## src/rtl/hazard_scoreboard_if.sv

```systemverilog
// rtl/hazard_scoreboard_if.sv - D-stage decode inputs and hazard control outputs of the hazard unit
//
// Purpose: bundles the per-instruction decode information presented in D and
// the stall / forwarding / HI-LO busy controls returned by the hazard unit.
// Ports (signals):
//   src_addr_D  5*NUM_SRC  source register numbers, port i at [5i+4:5i]
//   src_use_D   2*NUM_SRC  consuming stage per port: 0=D, 1=E, 2=M
//   dst_addr_D  5          destination register
//   dst_valid_D 1          instruction writes the register file
//   dst_rdy_D   2          stage producing the result: 1=E, 2=M
//   md_start_D  1          mult/div in D
//   md_is_div_D 1          qualifies md_start_D (1=div)
//   md_read_D   1          mfhi/mflo/mthi/mtlo in D
//   flush_E     1          squash the instruction entering E
//   stall       1          freeze PC and IF/ID, bubble into E
//   fwd_D/E/M   2*NUM_SRC  forwarding selects: 0=regfile, 1=EX/MEM, 2=MEM/WB
//   md_busy     1          HI/LO unit busy
// Modports: master drives decode info, slave is the hazard unit.

interface hazard_scoreboard_if #(
    parameter int NUM_SRC = 2
);
    logic [5*NUM_SRC-1:0] src_addr_D;
    logic [2*NUM_SRC-1:0] src_use_D;
    logic [4:0]           dst_addr_D;
    logic                 dst_valid_D;
    logic [1:0]           dst_rdy_D;
    logic                 md_start_D;
    logic                 md_is_div_D;
    logic                 md_read_D;
    logic                 flush_E;
    logic                 stall;
    logic [2*NUM_SRC-1:0] fwd_D;
    logic [2*NUM_SRC-1:0] fwd_E;
    logic [2*NUM_SRC-1:0] fwd_M;
    logic                 md_busy;

    modport master (
        output src_addr_D, src_use_D, dst_addr_D, dst_valid_D, dst_rdy_D,
        output md_start_D, md_is_div_D, md_read_D, flush_E,
        input  stall, fwd_D, fwd_E, fwd_M, md_busy
    );

    modport slave (
        input  src_addr_D, src_use_D, dst_addr_D, dst_valid_D, dst_rdy_D,
        input  md_start_D, md_is_div_D, md_read_D, flush_E,
        output stall, fwd_D, fwd_E, fwd_M, md_busy
    );
endinterface

```

## src/rtl/hazard_scoreboard.sv

```systemverilog
// rtl/hazard_scoreboard.sv - stall and forwarding control for the 5-stage pipeline
//
// Purpose: keeps a shadow copy (E/M/W) of the destination and source info of
// every in-flight instruction and derives from it the per-operand forwarding
// selects at D, E and M, the load-use / branch stall, and the HI/LO
// (mult/div) busy interlock.
// Ports:
//   clk    rising-edge clock
//   reset  asynchronous, active-high
//   hz     hazard_scoreboard_if.slave: D-stage decode info in, controls out

module hazard_scoreboard #(
    parameter int NUM_SRC     = 2,
    parameter int MULT_CYCLES = 5,
    parameter int DIV_CYCLES  = 10
) (
    input  logic                 clk,
    input  logic                 reset,
    hazard_scoreboard_if.slave   hz
);
    localparam int CNT_W = $clog2(DIV_CYCLES + 1);
    localparam logic [CNT_W-1:0] MULT_LOAD = CNT_W'(MULT_CYCLES);
    localparam logic [CNT_W-1:0] DIV_LOAD  = CNT_W'(DIV_CYCLES);

    localparam logic [1:0] SEL_RF  = 2'd0;
    localparam logic [1:0] SEL_MEM = 2'd1;
    localparam logic [1:0] SEL_WB  = 2'd2;

    typedef struct packed {
        logic                 valid;
        logic [4:0]           dst;
        logic [1:0]           rdy;
        logic [5*NUM_SRC-1:0] src;
        logic [2*NUM_SRC-1:0] stage_use;
    } shadow_t;

    shadow_t          sh_E;
    shadow_t          sh_M;
    shadow_t          sh_W;
    shadow_t          d_entry;
    logic [CNT_W-1:0] md_cnt;

    logic                 dep_stall;
    logic                 md_stall;
    logic                 stall;
    logic                 md_busy;
    logic [2*NUM_SRC-1:0] fwd_d;
    logic [2*NUM_SRC-1:0] fwd_e;
    logic [2*NUM_SRC-1:0] fwd_m;

    logic [4:0] src_d;
    logic [4:0] src_e;
    logic [4:0] src_m;
    logic [2:0] use_d;

    // Shadow fields that no later decision looks at; folded here so the
    // full record can still travel down the pipe unchanged.
    logic unused_shadow_bits;
    assign unused_shadow_bits = ^{sh_E.stage_use, sh_M.stage_use,
                                  sh_W.rdy, sh_W.src, sh_W.stage_use};

    // A producer matches a source only when it really writes that register;
    // $0 is hard-wired and never creates a dependency.
    function automatic logic hit(input shadow_t s, input logic [4:0] r);
        return s.valid && (s.dst == r) && (r != 5'd0);
    endfunction

    always_comb begin
        d_entry           = '0;
        d_entry.valid     = hz.dst_valid_D;
        d_entry.dst       = hz.dst_addr_D;
        d_entry.rdy       = hz.dst_rdy_D;
        d_entry.src       = hz.src_addr_D;
        d_entry.stage_use = hz.src_use_D;
    end

    always_ff @(posedge clk or posedge reset) begin
        if (reset) begin
            sh_E <= '0;
            sh_M <= '0;
            sh_W <= '0;
        end else begin
            sh_W <= sh_M;
            sh_M <= sh_E;
            sh_E <= (stall || hz.flush_E) ? '0 : d_entry;
        end
    end

    // Forwarding and dependency stall. For every operand the youngest matching
    // producer decides; an older match behind it is never consulted.
    always_comb begin
        fwd_d     = '0;
        fwd_e     = '0;
        fwd_m     = '0;
        dep_stall = 1'b0;
        src_d     = '0;
        src_e     = '0;
        src_m     = '0;
        use_d     = '0;
        for (int i = 0; i < NUM_SRC; i++) begin
            src_d = hz.src_addr_D[5*i +: 5];
            src_e = sh_E.src[5*i +: 5];
            src_m = sh_M.src[5*i +: 5];
            use_d = {1'b0, hz.src_use_D[2*i +: 2]};

            // Operand in D. A producer still in E has nothing latched yet,
            // so the select stays at the regfile and the stall covers it.
            if (hit(sh_E, src_d)) begin
                fwd_d[2*i +: 2] = SEL_RF;
                if (use_d + 3'd1 <= {1'b0, sh_E.rdy})
                    dep_stall = 1'b1;
            end else if (hit(sh_M, src_d)) begin
                fwd_d[2*i +: 2] = (sh_M.rdy == 2'd1) ? SEL_MEM : SEL_RF;
                if (use_d + 3'd2 <= {1'b0, sh_M.rdy})
                    dep_stall = 1'b1;
            end else if (hit(sh_W, src_d)) begin
                // Regfile is written at the end of W with no bypass.
                fwd_d[2*i +: 2] = SEL_WB;
            end

            // Operand held in ID/EX.
            if (hit(sh_M, src_e))
                fwd_e[2*i +: 2] = (sh_M.rdy == 2'd1) ? SEL_MEM : SEL_RF;
            else if (hit(sh_W, src_e))
                fwd_e[2*i +: 2] = SEL_WB;

            // Operand held in EX/MEM (store data).
            if (hit(sh_W, src_m))
                fwd_m[2*i +: 2] = SEL_WB;
        end
    end

    assign md_busy  = (md_cnt != '0);
    assign md_stall = md_busy && (hz.md_start_D || hz.md_read_D);
    assign stall    = dep_stall || md_stall;

    // HI/LO countdown starts only when the mult/div actually enters E.
    always_ff @(posedge clk or posedge reset) begin
        if (reset) begin
            md_cnt <= '0;
        end else if (hz.md_start_D && !stall && !hz.flush_E) begin
            md_cnt <= hz.md_is_div_D ? DIV_LOAD : MULT_LOAD;
        end else if (md_cnt != '0) begin
            md_cnt <= md_cnt - 1'b1;
        end
    end

    assign hz.stall   = stall;
    assign hz.md_busy = md_busy;
    assign hz.fwd_D   = fwd_d;
    assign hz.fwd_E   = fwd_e;
    assign hz.fwd_M   = fwd_m;
endmodule

```

## src/flat_wrapper.sv

```systemverilog
// flat-port wrapper written by rule: the top's interface ports become plain ports
module hazard_scoreboard_flat 
#(
    parameter int NUM_SRC     = 2,
    parameter int MULT_CYCLES = 5,
    parameter int DIV_CYCLES  = 10
)
  (clk, reset, hz_src_addr_D, hz_src_use_D, hz_dst_addr_D, hz_dst_valid_D, hz_dst_rdy_D, hz_md_start_D, hz_md_is_div_D, hz_md_read_D, hz_flush_E, hz_stall, hz_fwd_D, hz_fwd_E, hz_fwd_M, hz_md_busy);
  hazard_scoreboard_if #(.NUM_SRC(NUM_SRC)) hz_i ();
  input  logic clk;
  input  logic reset;
  input wire logic [$bits(hz_i.src_addr_D)-1:0] hz_src_addr_D;
  input wire logic [$bits(hz_i.src_use_D)-1:0] hz_src_use_D;
  input wire logic [$bits(hz_i.dst_addr_D)-1:0] hz_dst_addr_D;
  input wire logic [$bits(hz_i.dst_valid_D)-1:0] hz_dst_valid_D;
  input wire logic [$bits(hz_i.dst_rdy_D)-1:0] hz_dst_rdy_D;
  input wire logic [$bits(hz_i.md_start_D)-1:0] hz_md_start_D;
  input wire logic [$bits(hz_i.md_is_div_D)-1:0] hz_md_is_div_D;
  input wire logic [$bits(hz_i.md_read_D)-1:0] hz_md_read_D;
  input wire logic [$bits(hz_i.flush_E)-1:0] hz_flush_E;
  output wire logic [$bits(hz_i.stall)-1:0] hz_stall;
  output wire logic [$bits(hz_i.fwd_D)-1:0] hz_fwd_D;
  output wire logic [$bits(hz_i.fwd_E)-1:0] hz_fwd_E;
  output wire logic [$bits(hz_i.fwd_M)-1:0] hz_fwd_M;
  output wire logic [$bits(hz_i.md_busy)-1:0] hz_md_busy;
  assign hz_i.src_addr_D = hz_src_addr_D;
  assign hz_i.src_use_D = hz_src_use_D;
  assign hz_i.dst_addr_D = hz_dst_addr_D;
  assign hz_i.dst_valid_D = hz_dst_valid_D;
  assign hz_i.dst_rdy_D = hz_dst_rdy_D;
  assign hz_i.md_start_D = hz_md_start_D;
  assign hz_i.md_is_div_D = hz_md_is_div_D;
  assign hz_i.md_read_D = hz_md_read_D;
  assign hz_i.flush_E = hz_flush_E;
  assign hz_stall = hz_i.stall;
  assign hz_fwd_D = hz_i.fwd_D;
  assign hz_fwd_E = hz_i.fwd_E;
  assign hz_fwd_M = hz_i.fwd_M;
  assign hz_md_busy = hz_i.md_busy;
  hazard_scoreboard #(.NUM_SRC(NUM_SRC), .MULT_CYCLES(MULT_CYCLES), .DIV_CYCLES(DIV_CYCLES)) u_core (.clk(clk), .reset(reset), .hz(hz_i));
endmodule
```

## config.mk

```make
export PLATFORM = asap7
export DESIGN_NAME = hazard_scoreboard_flat
export DESIGN_NICKNAME = d
export VERILOG_FILES = /design/src/rtl/hazard_scoreboard_if.sv /design/src/rtl/hazard_scoreboard.sv /design/src/flat_wrapper.sv
export SDC_FILE = /design/constraint.sdc
export NUM_CORES = 1
export LEC_CHECK = 0
export BUFFER_PORTS_ARGS = -buffer_cell BUFx3_ASAP7_75t_R
export CAP_MARGIN = 30
export CORE_MARGIN = 1
export CORE_UTILIZATION = 57
export CORNER = WC
export DETAILED_ROUTE_END_ITERATION = 8
export HOLD_SLACK_MARGIN = 10.0
export MAX_ROUTING_LAYER = M5
export PLACE_DENSITY = 0.81
export SLEW_MARGIN = 20
export SYNTH_ARGS = -nofsm -noshare
export SYNTH_HDL_FRONTEND = slang
export SYNTH_SLANG_ARGS = --single-unit
```

## constraint.sdc

```tcl
# times in ps, capacitances in fF
create_clock -name clk -period 1465 [get_ports clk]
set_input_delay 0 -clock clk [delete_from_list [all_inputs] [get_ports clk]]
set_output_delay 0 -clock clk [all_outputs]
set_load 2 [all_outputs]
```

==> impl_metrics.yaml, run 1 <==
clock_tree:
  htreeDepth: 2
  root_buffer: "BUFx2"
  post-cts-setup-buffers: 0
  clk_pin_slew_ps: 67
  cts-buffers-inserted: 5
  clock_sinks: 46
  clock_path_buffers: 2
  insertion_delay_ps: 84
  cts_tree: "built"
yosys:
  yosys-top-cells-count: "DFFASRHQNx1 (46), INVx1 (40), XOR2x2 (37)"
  synth_top_cell_by_area: "DFFASRHQNx1"
  synth_comb_area_leader: "XOR/XNOR gates"
  yosysMostFrequentCell: "DFFASRHQNx1"
  syn_inst: 244
  synth-xor-area-share: 0.236
  syn_area_um2: 38.3
  ys_warn_count: 1
  synth.avg_cell_area_um2: 0.157
  ys_top_cells_by_area: "DFFASRHQNx1 (46%), XOR2x2 (15%), XNOR2x2 (6.7%)"
  synth.top_cell.area_share: 0.455
  ys_types: 33
  synth_compound_area_frac: 0.0586
  synthFlopType: "DFFASRHQNx1"
  ys_seq_area_frac: 0.455
  yosys.area_share.simple: 0.166
  ys_ff_latch: 46
  synth_fa_ha_area_frac: 0.00685
  async_flop_share: 1.00
worst_setup_path:
  r2r_end: "u_core.sh_E[11]"
  arrival_ps: 615
  rr_startpoint: "u_core.sh_E[20]"
  cp_max_fo: 22
  startpoint_type: "flip-flop"
  regToRegSetupSlack_ps: 906
  criticalPathCategory: "reg -> reg"
  end_kind: "flip-flop"
  rr_worst_depth: 7
  cp_data_required_time_ps: 1521
  cp-startpoint: "u_core.sh_E[20]"
final_layout:
  seq_area_um2: 17.4
  multiInputGateArea_um2: 17.9
  layout-drive-gt1-share: 0.538
  final_cells: 460
  diodes: 0
  syn_to_final_growth_pct: 32.3
  final_net_count: 427
  nFillCells: 305
floorplanning:
  ios: 42
  die_area_um2: 104
  row_count: 30
  start_util: 0.580
  die_h_um: 10.2
  core_um2: 66.0
  fp.dieW_um: 10.2
detailed_routing:
  routed_wl_um: 751
  num_vias: 2643
  ant_nets: 0
  drtPass1Iterations: 4
  drt-vias-per-instance: 5.75
  first_iter_violations: 57
  drc: 0
  wl_per_cell_um: 1.63
global_route:
  grt_pass1_wl_um: 1210
  grt_pass1_vias: 2686
  grt_overflow: 0
  track_usage: 0.124
  grt_max_degree: 30
worst_hold_path:
  holdCritPathClass: "in -> reg"
  hold_depth: 5
  hold_start: "hz_src_addr_D[4]"
  holdPathEnd: "u_core.sh_E[8]"
sta:
  min_period_ps: 559
  max-slew-margin-rel: 0.402
  finalHoldViolations: 0
  maxSlewViolCount: 0
  period_share: 0.382
  holdWs_ps: 20.1
  tightest_slew_ps: 191
  fin_ws_ps: 906
  setup_viol: 0
  grt_setup_unrepaired: "false"
  fmax_mhz: 1790
  fin_worst_skew_ps: 10.1
  fin_tns_setup_ps: 0
status:
  status: "completed"
place:
  gp_congestion: 0.601
  dpl.hpwl_um: 510
  dp_slack_ps: 945
  placed_cells: 376
  port_buffers: 39
flow_run:
  max_cap_violations: 0
power_and_ir_drop:
  p_leak_nw: 533
  ir_worst_vdd_mv: 0.486
  power_density_nw_per_um2: 1620
[metrics by stage]
step	power (W)	util	cell area, µm²
6_report	0.0000820	0.767	50.7
5_1_grt	0.0000846	0.767	50.7
4_1_cts	0.0000815	0.767	50.7
3_5_place_dp	0.0000621	0.673	44.4
3_3_place_gp	0.0000614	0.673	44.4
2_1_floorplan	0.0000594	-	40.3
[where the power goes]
| part | leakage [nW] | internal [W] | switching (W) |
|---|---|---|---|
| clock | 10.1 | 0.00000504 | 0.00000942 |
| sequential | 90.2 | 0.0000263 | 0.00000565 |
| combinational | 432 | 0.0000226 | 0.0000125 |
[worst max path at each step]
stage | depth (start not counted) | endpoint | slack (ps)
global route | 7 | u_core.sh_E[11] | 892
finish | 7 | u_core.sh_E[11] | 906
detailed placement | 6 | u_core.md_cnt[3] | 945
CTS | 7 | u_core.sh_E[11] | 908
global placement | 6 | u_core.sh_E[20] | 954
floorplan | 8 | u_core.md_cnt[0] | 965
[cells by family after synthesis]
logic type                 count (synthesis)
and+or+nand+nor                           65
xor gates and xnor gates                  56
buffers and inverters                     54
DFF                                       46
AOI/OAI and AO/OA                         19
adders and majority gates                  2
other                                      2
[sequential cells by signal (all words and copies together), names as in the netlist]
name / count
u_core.sh_E: 18
u_core.sh_W: 6
u_core.md_cnt: 4
u_core.sh_M: 18
[layout by cell type (no fill, tap or decap), types with 2 or more instances in the layout]
master and count:
AND2x2 23, AND3x1 3, AND4x1 8, AND5x1 5, AO21x1 2, AO32x1 4, AOI211x1 2, AOI21x1 2
BUFx2 82, BUFx3 39, DFFASRHQNx1 46, INVx1 39, INVx3 2, MAJx2 2, NAND2x1 3, NAND3x1 2
NOR2x1 3, OA211x2 3, OA21x2 4, OR2x2 2, OR3x1 3, OR4x1 5, OR5x1 5, TIEHIx1 46
TIELOx1 2, XNOR2x1 3, XNOR2x2 16, XOR2x2 37
[worst max-delay path: stages (launching register included)]
cell and delay, ps:
DFFASRHQNx1 125, XNOR2x2 68, OR4x1 62, OA211x2 57
AOI22x1 30, AND4x2 108, AND2x2 52, BUFx2 26
[layer usage]
| metal | up-vias | global-route usage | wire [µm] |
|---|---|---|---|
| M6 | 0 | - | 0 |
| M2 | 1417 | 0.184 | 233 |
| M4 | 31 | 0.0222 | 66 |
| M1 | 1034 | - | - |
| M3 | 161 | 0.225 | 424 |
| M5 | 0 | 0.0252 | 27 |
| M7 | - | - | 0 |
[repair_timing]
action / in CTS / in global routing
gates resized for setup: 0 / 0
hold buffers: 76 / 0
endpoints found under the hold margin: 39 / 0
[final cells by class]
| cell class | instances | share of cell area |
|---|---|---|
| Clock inverter | 2 | 0.00288 |
| Multi-Input combinational cell | 142 | 0.353 |
| Tie cell | 48 | 0.0414 |
| Tap cell | 60 | 0.0345 |
| Clock buffer | 6 | 0.0106 |
| Sequential cell | 46 | 0.344 |
| Inverter | 40 | 0.0348 |
| Timing Repair Buffer | 116 | 0.178 |
Power figures use the tool's default switching activity.
==> inputs of run 2 (changes only) <==
==> constraint.sdc (replaced) <==
# times in ps, capacitances in fF
create_clock -name clk -period 535 [get_ports clk]
set_input_delay 0 -clock clk [delete_from_list [all_inputs] [get_ports clk]]
set_output_delay 0 -clock clk [all_outputs]
set_load 2 [all_outputs]
==> run 2 against run 1 <==
Compared with the run above:
- worst setup slack got worse by 900 ps
- worst hold slack worse by 0.30 ps
- cell count is 0.87% higher
- sequential cell count is the same
- combinational power rose to 2.5 times the previous value
- final area is 0.86% higher
- core utilization increased by 0.66 points
- wire length fell by 1.3%
- first-iteration DRC count decreased by 23%
==> impl_metrics.yaml, run 2 (same netlist as run 1, synthesis figures left out) <==
final_layout:
  seq_area_um2: 17.4
  reg_top3: "u_core.sh_E: 18 flops, u_core.sh_M: 18 flops, u_core.sh_W: 6 flops"
  multiInputGateArea_um2: 17.9
  syn_to_final_growth_pct: 33.4
  layout-drive-gt1-share: 0.542
  layout_commonest_cell: "BUFx2"
  nFillCells: 323
  final_net_count: 431
  final_cell_mix: "BUFx2 (86), DFFASRHQNx1 (46), TIEHIx1 (46)"
  final_cells: 464
  diodes: 0
clock_tree:
  cts-buffers-inserted: 5
  cts_tree: "built"
  clock_sinks: 46
  htreeDepth: 2
  insertion_delay_ps: 85
  clock_path_buffers: 2
  cts_resized: 0
  root_buffer: "BUFx2"
  clk_pin_slew_ps: 66
flow_run:
  max_cap_violations: 0
global_route:
  grt_pass1_vias: 2737
  grt_overflow: 0
  track_usage: 0.126
  grt_max_degree: 31
  grt_pass1_wl_um: 1230
detailed_routing:
  drc: 0
  ant_nets: 0
  first_iter_violations: 44
  wl_per_cell_um: 1.60
  routed_wl_um: 741
  num_vias: 2603
  drtPass1Iterations: 4
  drt-vias-per-instance: 5.61
power_and_ir_drop:
  p_int_w: 0.000148
  power.share.sequential: 0.390
  fin_total_pwr_w: 0.000221
  power_switching_w: 0.0000721
  power_density_nw_per_um2: 4320
  ir_worst_vdd_mv: 1.30
  clkPwrFrac: 0.204
  p_leak_nw: 526
  swShare: 0.327
  p_comb_frac: 0.406
floorplanning:
  core_um2: 66.0
  row_count: 30
  die_area_um2: 104
  die_h_um: 10.2
  fp.dieW_um: 10.2
  ios: 42
  start_util: 0.580
place:
  dp_slack_ps: 21.4
  gp_congestion: 0.587
  placed_cells: 382
  port_buffers: 39
  dpl.hpwl_um: 516
worst_setup_path:
  cp_data_required_time_ps: 535
  criticalPathCategory: "reg -> out"
  cp-startpoint: "u_core.sh_E[18]"
  startpoint_type: "flip-flop"
  arrival_ps: 524
  end_kind: "output pin"
  cp_max_fo: 3
  rr_startpoint: "u_core.sh_E[16]"
sta:
  min_period_ps: 524
  fin_worst_skew_ps: 10.3
  maxSlewViolCount: 0
  period_share: 0.980
  finalHoldViolations: 0
  grt_setup_unrepaired: "true"
  fin_ws_ps: 10.9
  fmax_mhz: 1910
  setup_viol: 0
  max-slew-margin-rel: 0.382
  tightest_slew_ps: 198
worst_hold_path:
  hold_start: "hz_src_addr_D[1]"
  holdCritPathClass: "in -> reg"
status:
  status: "completed"
[run 2: critical path: stages, from the launching register on]
cell and delay, ps:
DFFASRHQNx1 125, XNOR2x1 42, OR5x1 72, OR3x2 62
BUFx2 39, OA21x2 41, NAND3x1 24, BUFx3 34
[run 2: worst paths after layout]
check	endpoint	slack (ps)	cells after the start
min reg2reg	u_core.sh_M[15]	80	1
max in group asynchronous	u_core.sh_M[21]	415	6
max reg2reg	u_core.md_cnt[3]	13	6
min in group asynchronous	u_core.sh_W[19]	36	6
max	hz_stall	11	7
min	u_core.sh_E[5]	20	5
[run 2: routing by layer]
layer	routed length, µm	global-route usage
M4	53	0.0230
M5	26	0.0235
M2	232	0.184
M7	0	-
M6	0	-
M3	429	0.232
[run 2: cell type report]
type | count | area share
Multi-Input combinational cell | 142 | 0.350
Sequential cell | 46 | 0.341
Timing Repair Buffer | 120 | 0.182
Tie cell | 48 | 0.0411
Inverter | 40 | 0.0345
Tap cell | 60 | 0.0342
Clock buffer | 7 | 0.0146
Clock inverter | 1 | 0.00171
[run 2: power by group through the flow]
stage	Clock, W	Sequential (W)	Combinational (W)
global placement	0	0.0000878	0.0000806
CTS	0.0000452	0.0000862	0.0000888
floorplan	0	0.0000840	0.0000780
finish	0.0000450	0.0000862	0.0000896
global route	0.0000474	0.0000873	0.0000935
detailed placement	0	0.0000881	0.0000817
[run 2: per-stage QoR]
step / hold slack, ps / util / area (µm²) / TNS (ps)
global route: 16.9 / 0.774 / 51.1 / -3.27
global placement: 32.5 / 0.679 / 44.9 / 0
CTS: 17.2 / 0.773 / 51.0 / 0
detailed placement: 33.1 / 0.679 / 44.9 / 0
finish: 19.8 / 0.774 / 51.1 / 0
floorplan: 8.75 / - / 40.3 / 0
[run 2: repair_timing]
item                                   CTS  global route
endpoints found under the hold margin   52             0
setup buffers                            0             1
hold buffers                            73             0
setup endpoints to repair                0            22
==> inputs of run 3 (changes only) <==
--- a/config.mk
+++ b/config.mk
@@ -7,6 +7,7 @@
 export LEC_CHECK = 0
 export BUFFER_PORTS_ARGS = -buffer_cell BUFx3_ASAP7_75t_R
 export CAP_MARGIN = 30
+export CORE_ASPECT_RATIO = 1.4
 export CORE_MARGIN = 1
 export CORE_UTILIZATION = 57
 export CORNER = WC
==> run 3 against run 2 <==
Compared with the run above:
- sequential power about the same
- register-to-register slack gained 3 ps
- power down 0.85%
- critical path depth fell by 1
- first-iteration DRC count up 55%
- global-route usage barely moved
- core utilization grew 1.6 points
- die area increased by 0.43%
- clock power shrank 8.7%
- worst setup slack better by 5.6 ps
- wire length up 6.7%
- critical path type is now reg -> reg
==> impl_metrics.yaml, run 3 (same netlist as run 1, synthesis figures left out) <==
final_layout:
  syn_to_final_growth_pct: 33.7
  layout-drive-gt1-share: 0.540
  reg_top3: "u_core.sh_E: 18 flops, u_core.sh_M: 18 flops, u_core.sh_W: 6 flops"
  nFillCells: 300
  seq_area_um2: 17.4
  layout_commonest_cell: "BUFx2"
  multiInputGateArea_um2: 18.0
  final_cell_mix: "BUFx2 (84), DFFASRHQNx1 (46), TIEHIx1 (46)"
  utilization: 0.790
  diodes: 0
  fin_area_um2: 51.2
  final_net_count: 429
worst_hold_path:
  holdCritPathClass: "in -> reg"
sta:
  fmax_mhz: 1930
  period_share: 0.969
  min_period_ps: 518
  setup_viol: 0
  grt_setup_unrepaired: "true"
  max-slew-margin-rel: 0.413
  fin_worst_skew_ps: 10.4
  tightest_slew_ps: 188
  holdWs_ps: 14.4
  maxSlewViolCount: 0
  finalHoldViolations: 0
detailed_routing:
  first_iter_violations: 68
  routed_wl_um: 791
  drtPass1Iterations: 4
  num_vias: 2702
  m2_length_um: 236
  ant_nets: 0
  drt-vias-per-instance: 5.72
  drc: 0
  m4_length_um: 58
  wl_per_cell_um: 1.68
  wl_m3_um: 475
  top_layer: "M5"
clock_tree:
  cts_tree: "built"
  htreeDepth: 2
  cts-buffers-inserted: 5
  clock_path_buffers: 2
  insertion_delay_ps: 83
  root_buffer: "BUFx2"
  clk_pin_slew_ps: 66
  clock_sinks: 46
  post-cts-setup-buffers: 0
floorplanning:
  fp.dieW_um: 8.93
  ios: 42
  die_area_um2: 104
  die_h_um: 11.7
  start_util: 0.591
  core_um2: 64.8
  row_count: 35
power_and_ir_drop:
  p_leak_nw: 521
  power_density_nw_per_um2: 4280
  ir_worst_vdd_mv: 1.62
place:
  port_buffers: 39
  dpl.hpwl_um: 526
  gp_congestion: 0.528
  dpl_cell_area_um2: 45.1
flow_run:
  max_cap_violations: 0
global_route:
  grt_pass1_vias: 2747
  grt_max_degree: 29
  grt_pass1_wl_um: 1260
  track_usage: 0.126
  grt_overflow: 0
status:
  status: "completed"
worst_setup_path:
  cp_data_required_time_ps: 589
  cp_max_fo: 11
  startpoint_type: "flip-flop"
  criticalPathCategory: "reg -> reg"
  end_kind: "flip-flop"
  arrival_ps: 572
-- run 3: cell count changes in the layout (fill, tap and decap cells not counted) --
cell / change
BUFx2: -2
INVx5: +1
INVx4: -1
AND4x2: +1
BUFx8: -1
-- run 3: report_power, final --
part / internal (W) / switching (W)
clock network: 0.0000161 / 0.0000250
logic: 0.0000569 / 0.0000345
registers: 0.0000719 / 0.0000140
total: 0.000145 / 0.0000735
-- run 3: path summary, 6_finish.rpt --
path	slack, ps	from	cells past startpoint	endpoint
worst max-delay path	17	u_core.sh_E[16]	6	u_core.md_cnt[1]
worst min-delay path	14	hz_flush_E	5	u_core.sh_E[15]
worst max register to register	17	u_core.sh_E[16]	6	u_core.md_cnt[1]
worst min register to register	79	u_core.sh_E[21]	1	u_core.sh_M[21]
max in group asynchronous	419	reset	6	u_core.sh_E[6]
min in group asynchronous	37	reset	6	u_core.sh_M[20]
-- run 3: per-stage QoR --
stage	total power, W	setup TNS (ps)	cells	setup slack, ps
final	0.000219	0	472	16.5
after global routing	0.000226	-0.173	472	-0.173
after CTS	0.000216	0	470	0.00744
after detailed placement	0.000170	0	391	12.7
after global placement	0.000168	0	391	20.0
after floorplan	0.000162	0	290	35.2
-- run 3: area by class of cell --
type	count	share of cell area
repair buffers	117	0.178
well taps	70	0.0399
flip-flops and latches	46	0.341
tie cells	48	0.0410
clock inverters	1	0.00199
inverters	40	0.0345
clock buffers	7	0.0125
multi-input cells	143	0.352
-- run 3: critical path: stages (launching register included) --
cell and delay, ps:
DFFASRHQNx1 123, XNOR2x2 66, OR4x1 67, OA211x2 58, AOI22x1 39, AND4x2 89
AO32x1 46
-- run 3: repair_timing --
| action | in CTS | in global routing |
|---|---|---|
| endpoints found under the hold margin | 50 | 1 |
| endpoints found under the setup margin | 0 | 22 |
| hold buffers | 71 | 1 |
| gates resized for setup | 0 | 1 |
-- run 3: metal layers --
metal  GRT usage  vias up
M5        0.0223        0
M6             -        0
M3         0.244      142
M1             -     1043
M4        0.0185       30
M7             -        -
M2         0.173     1487
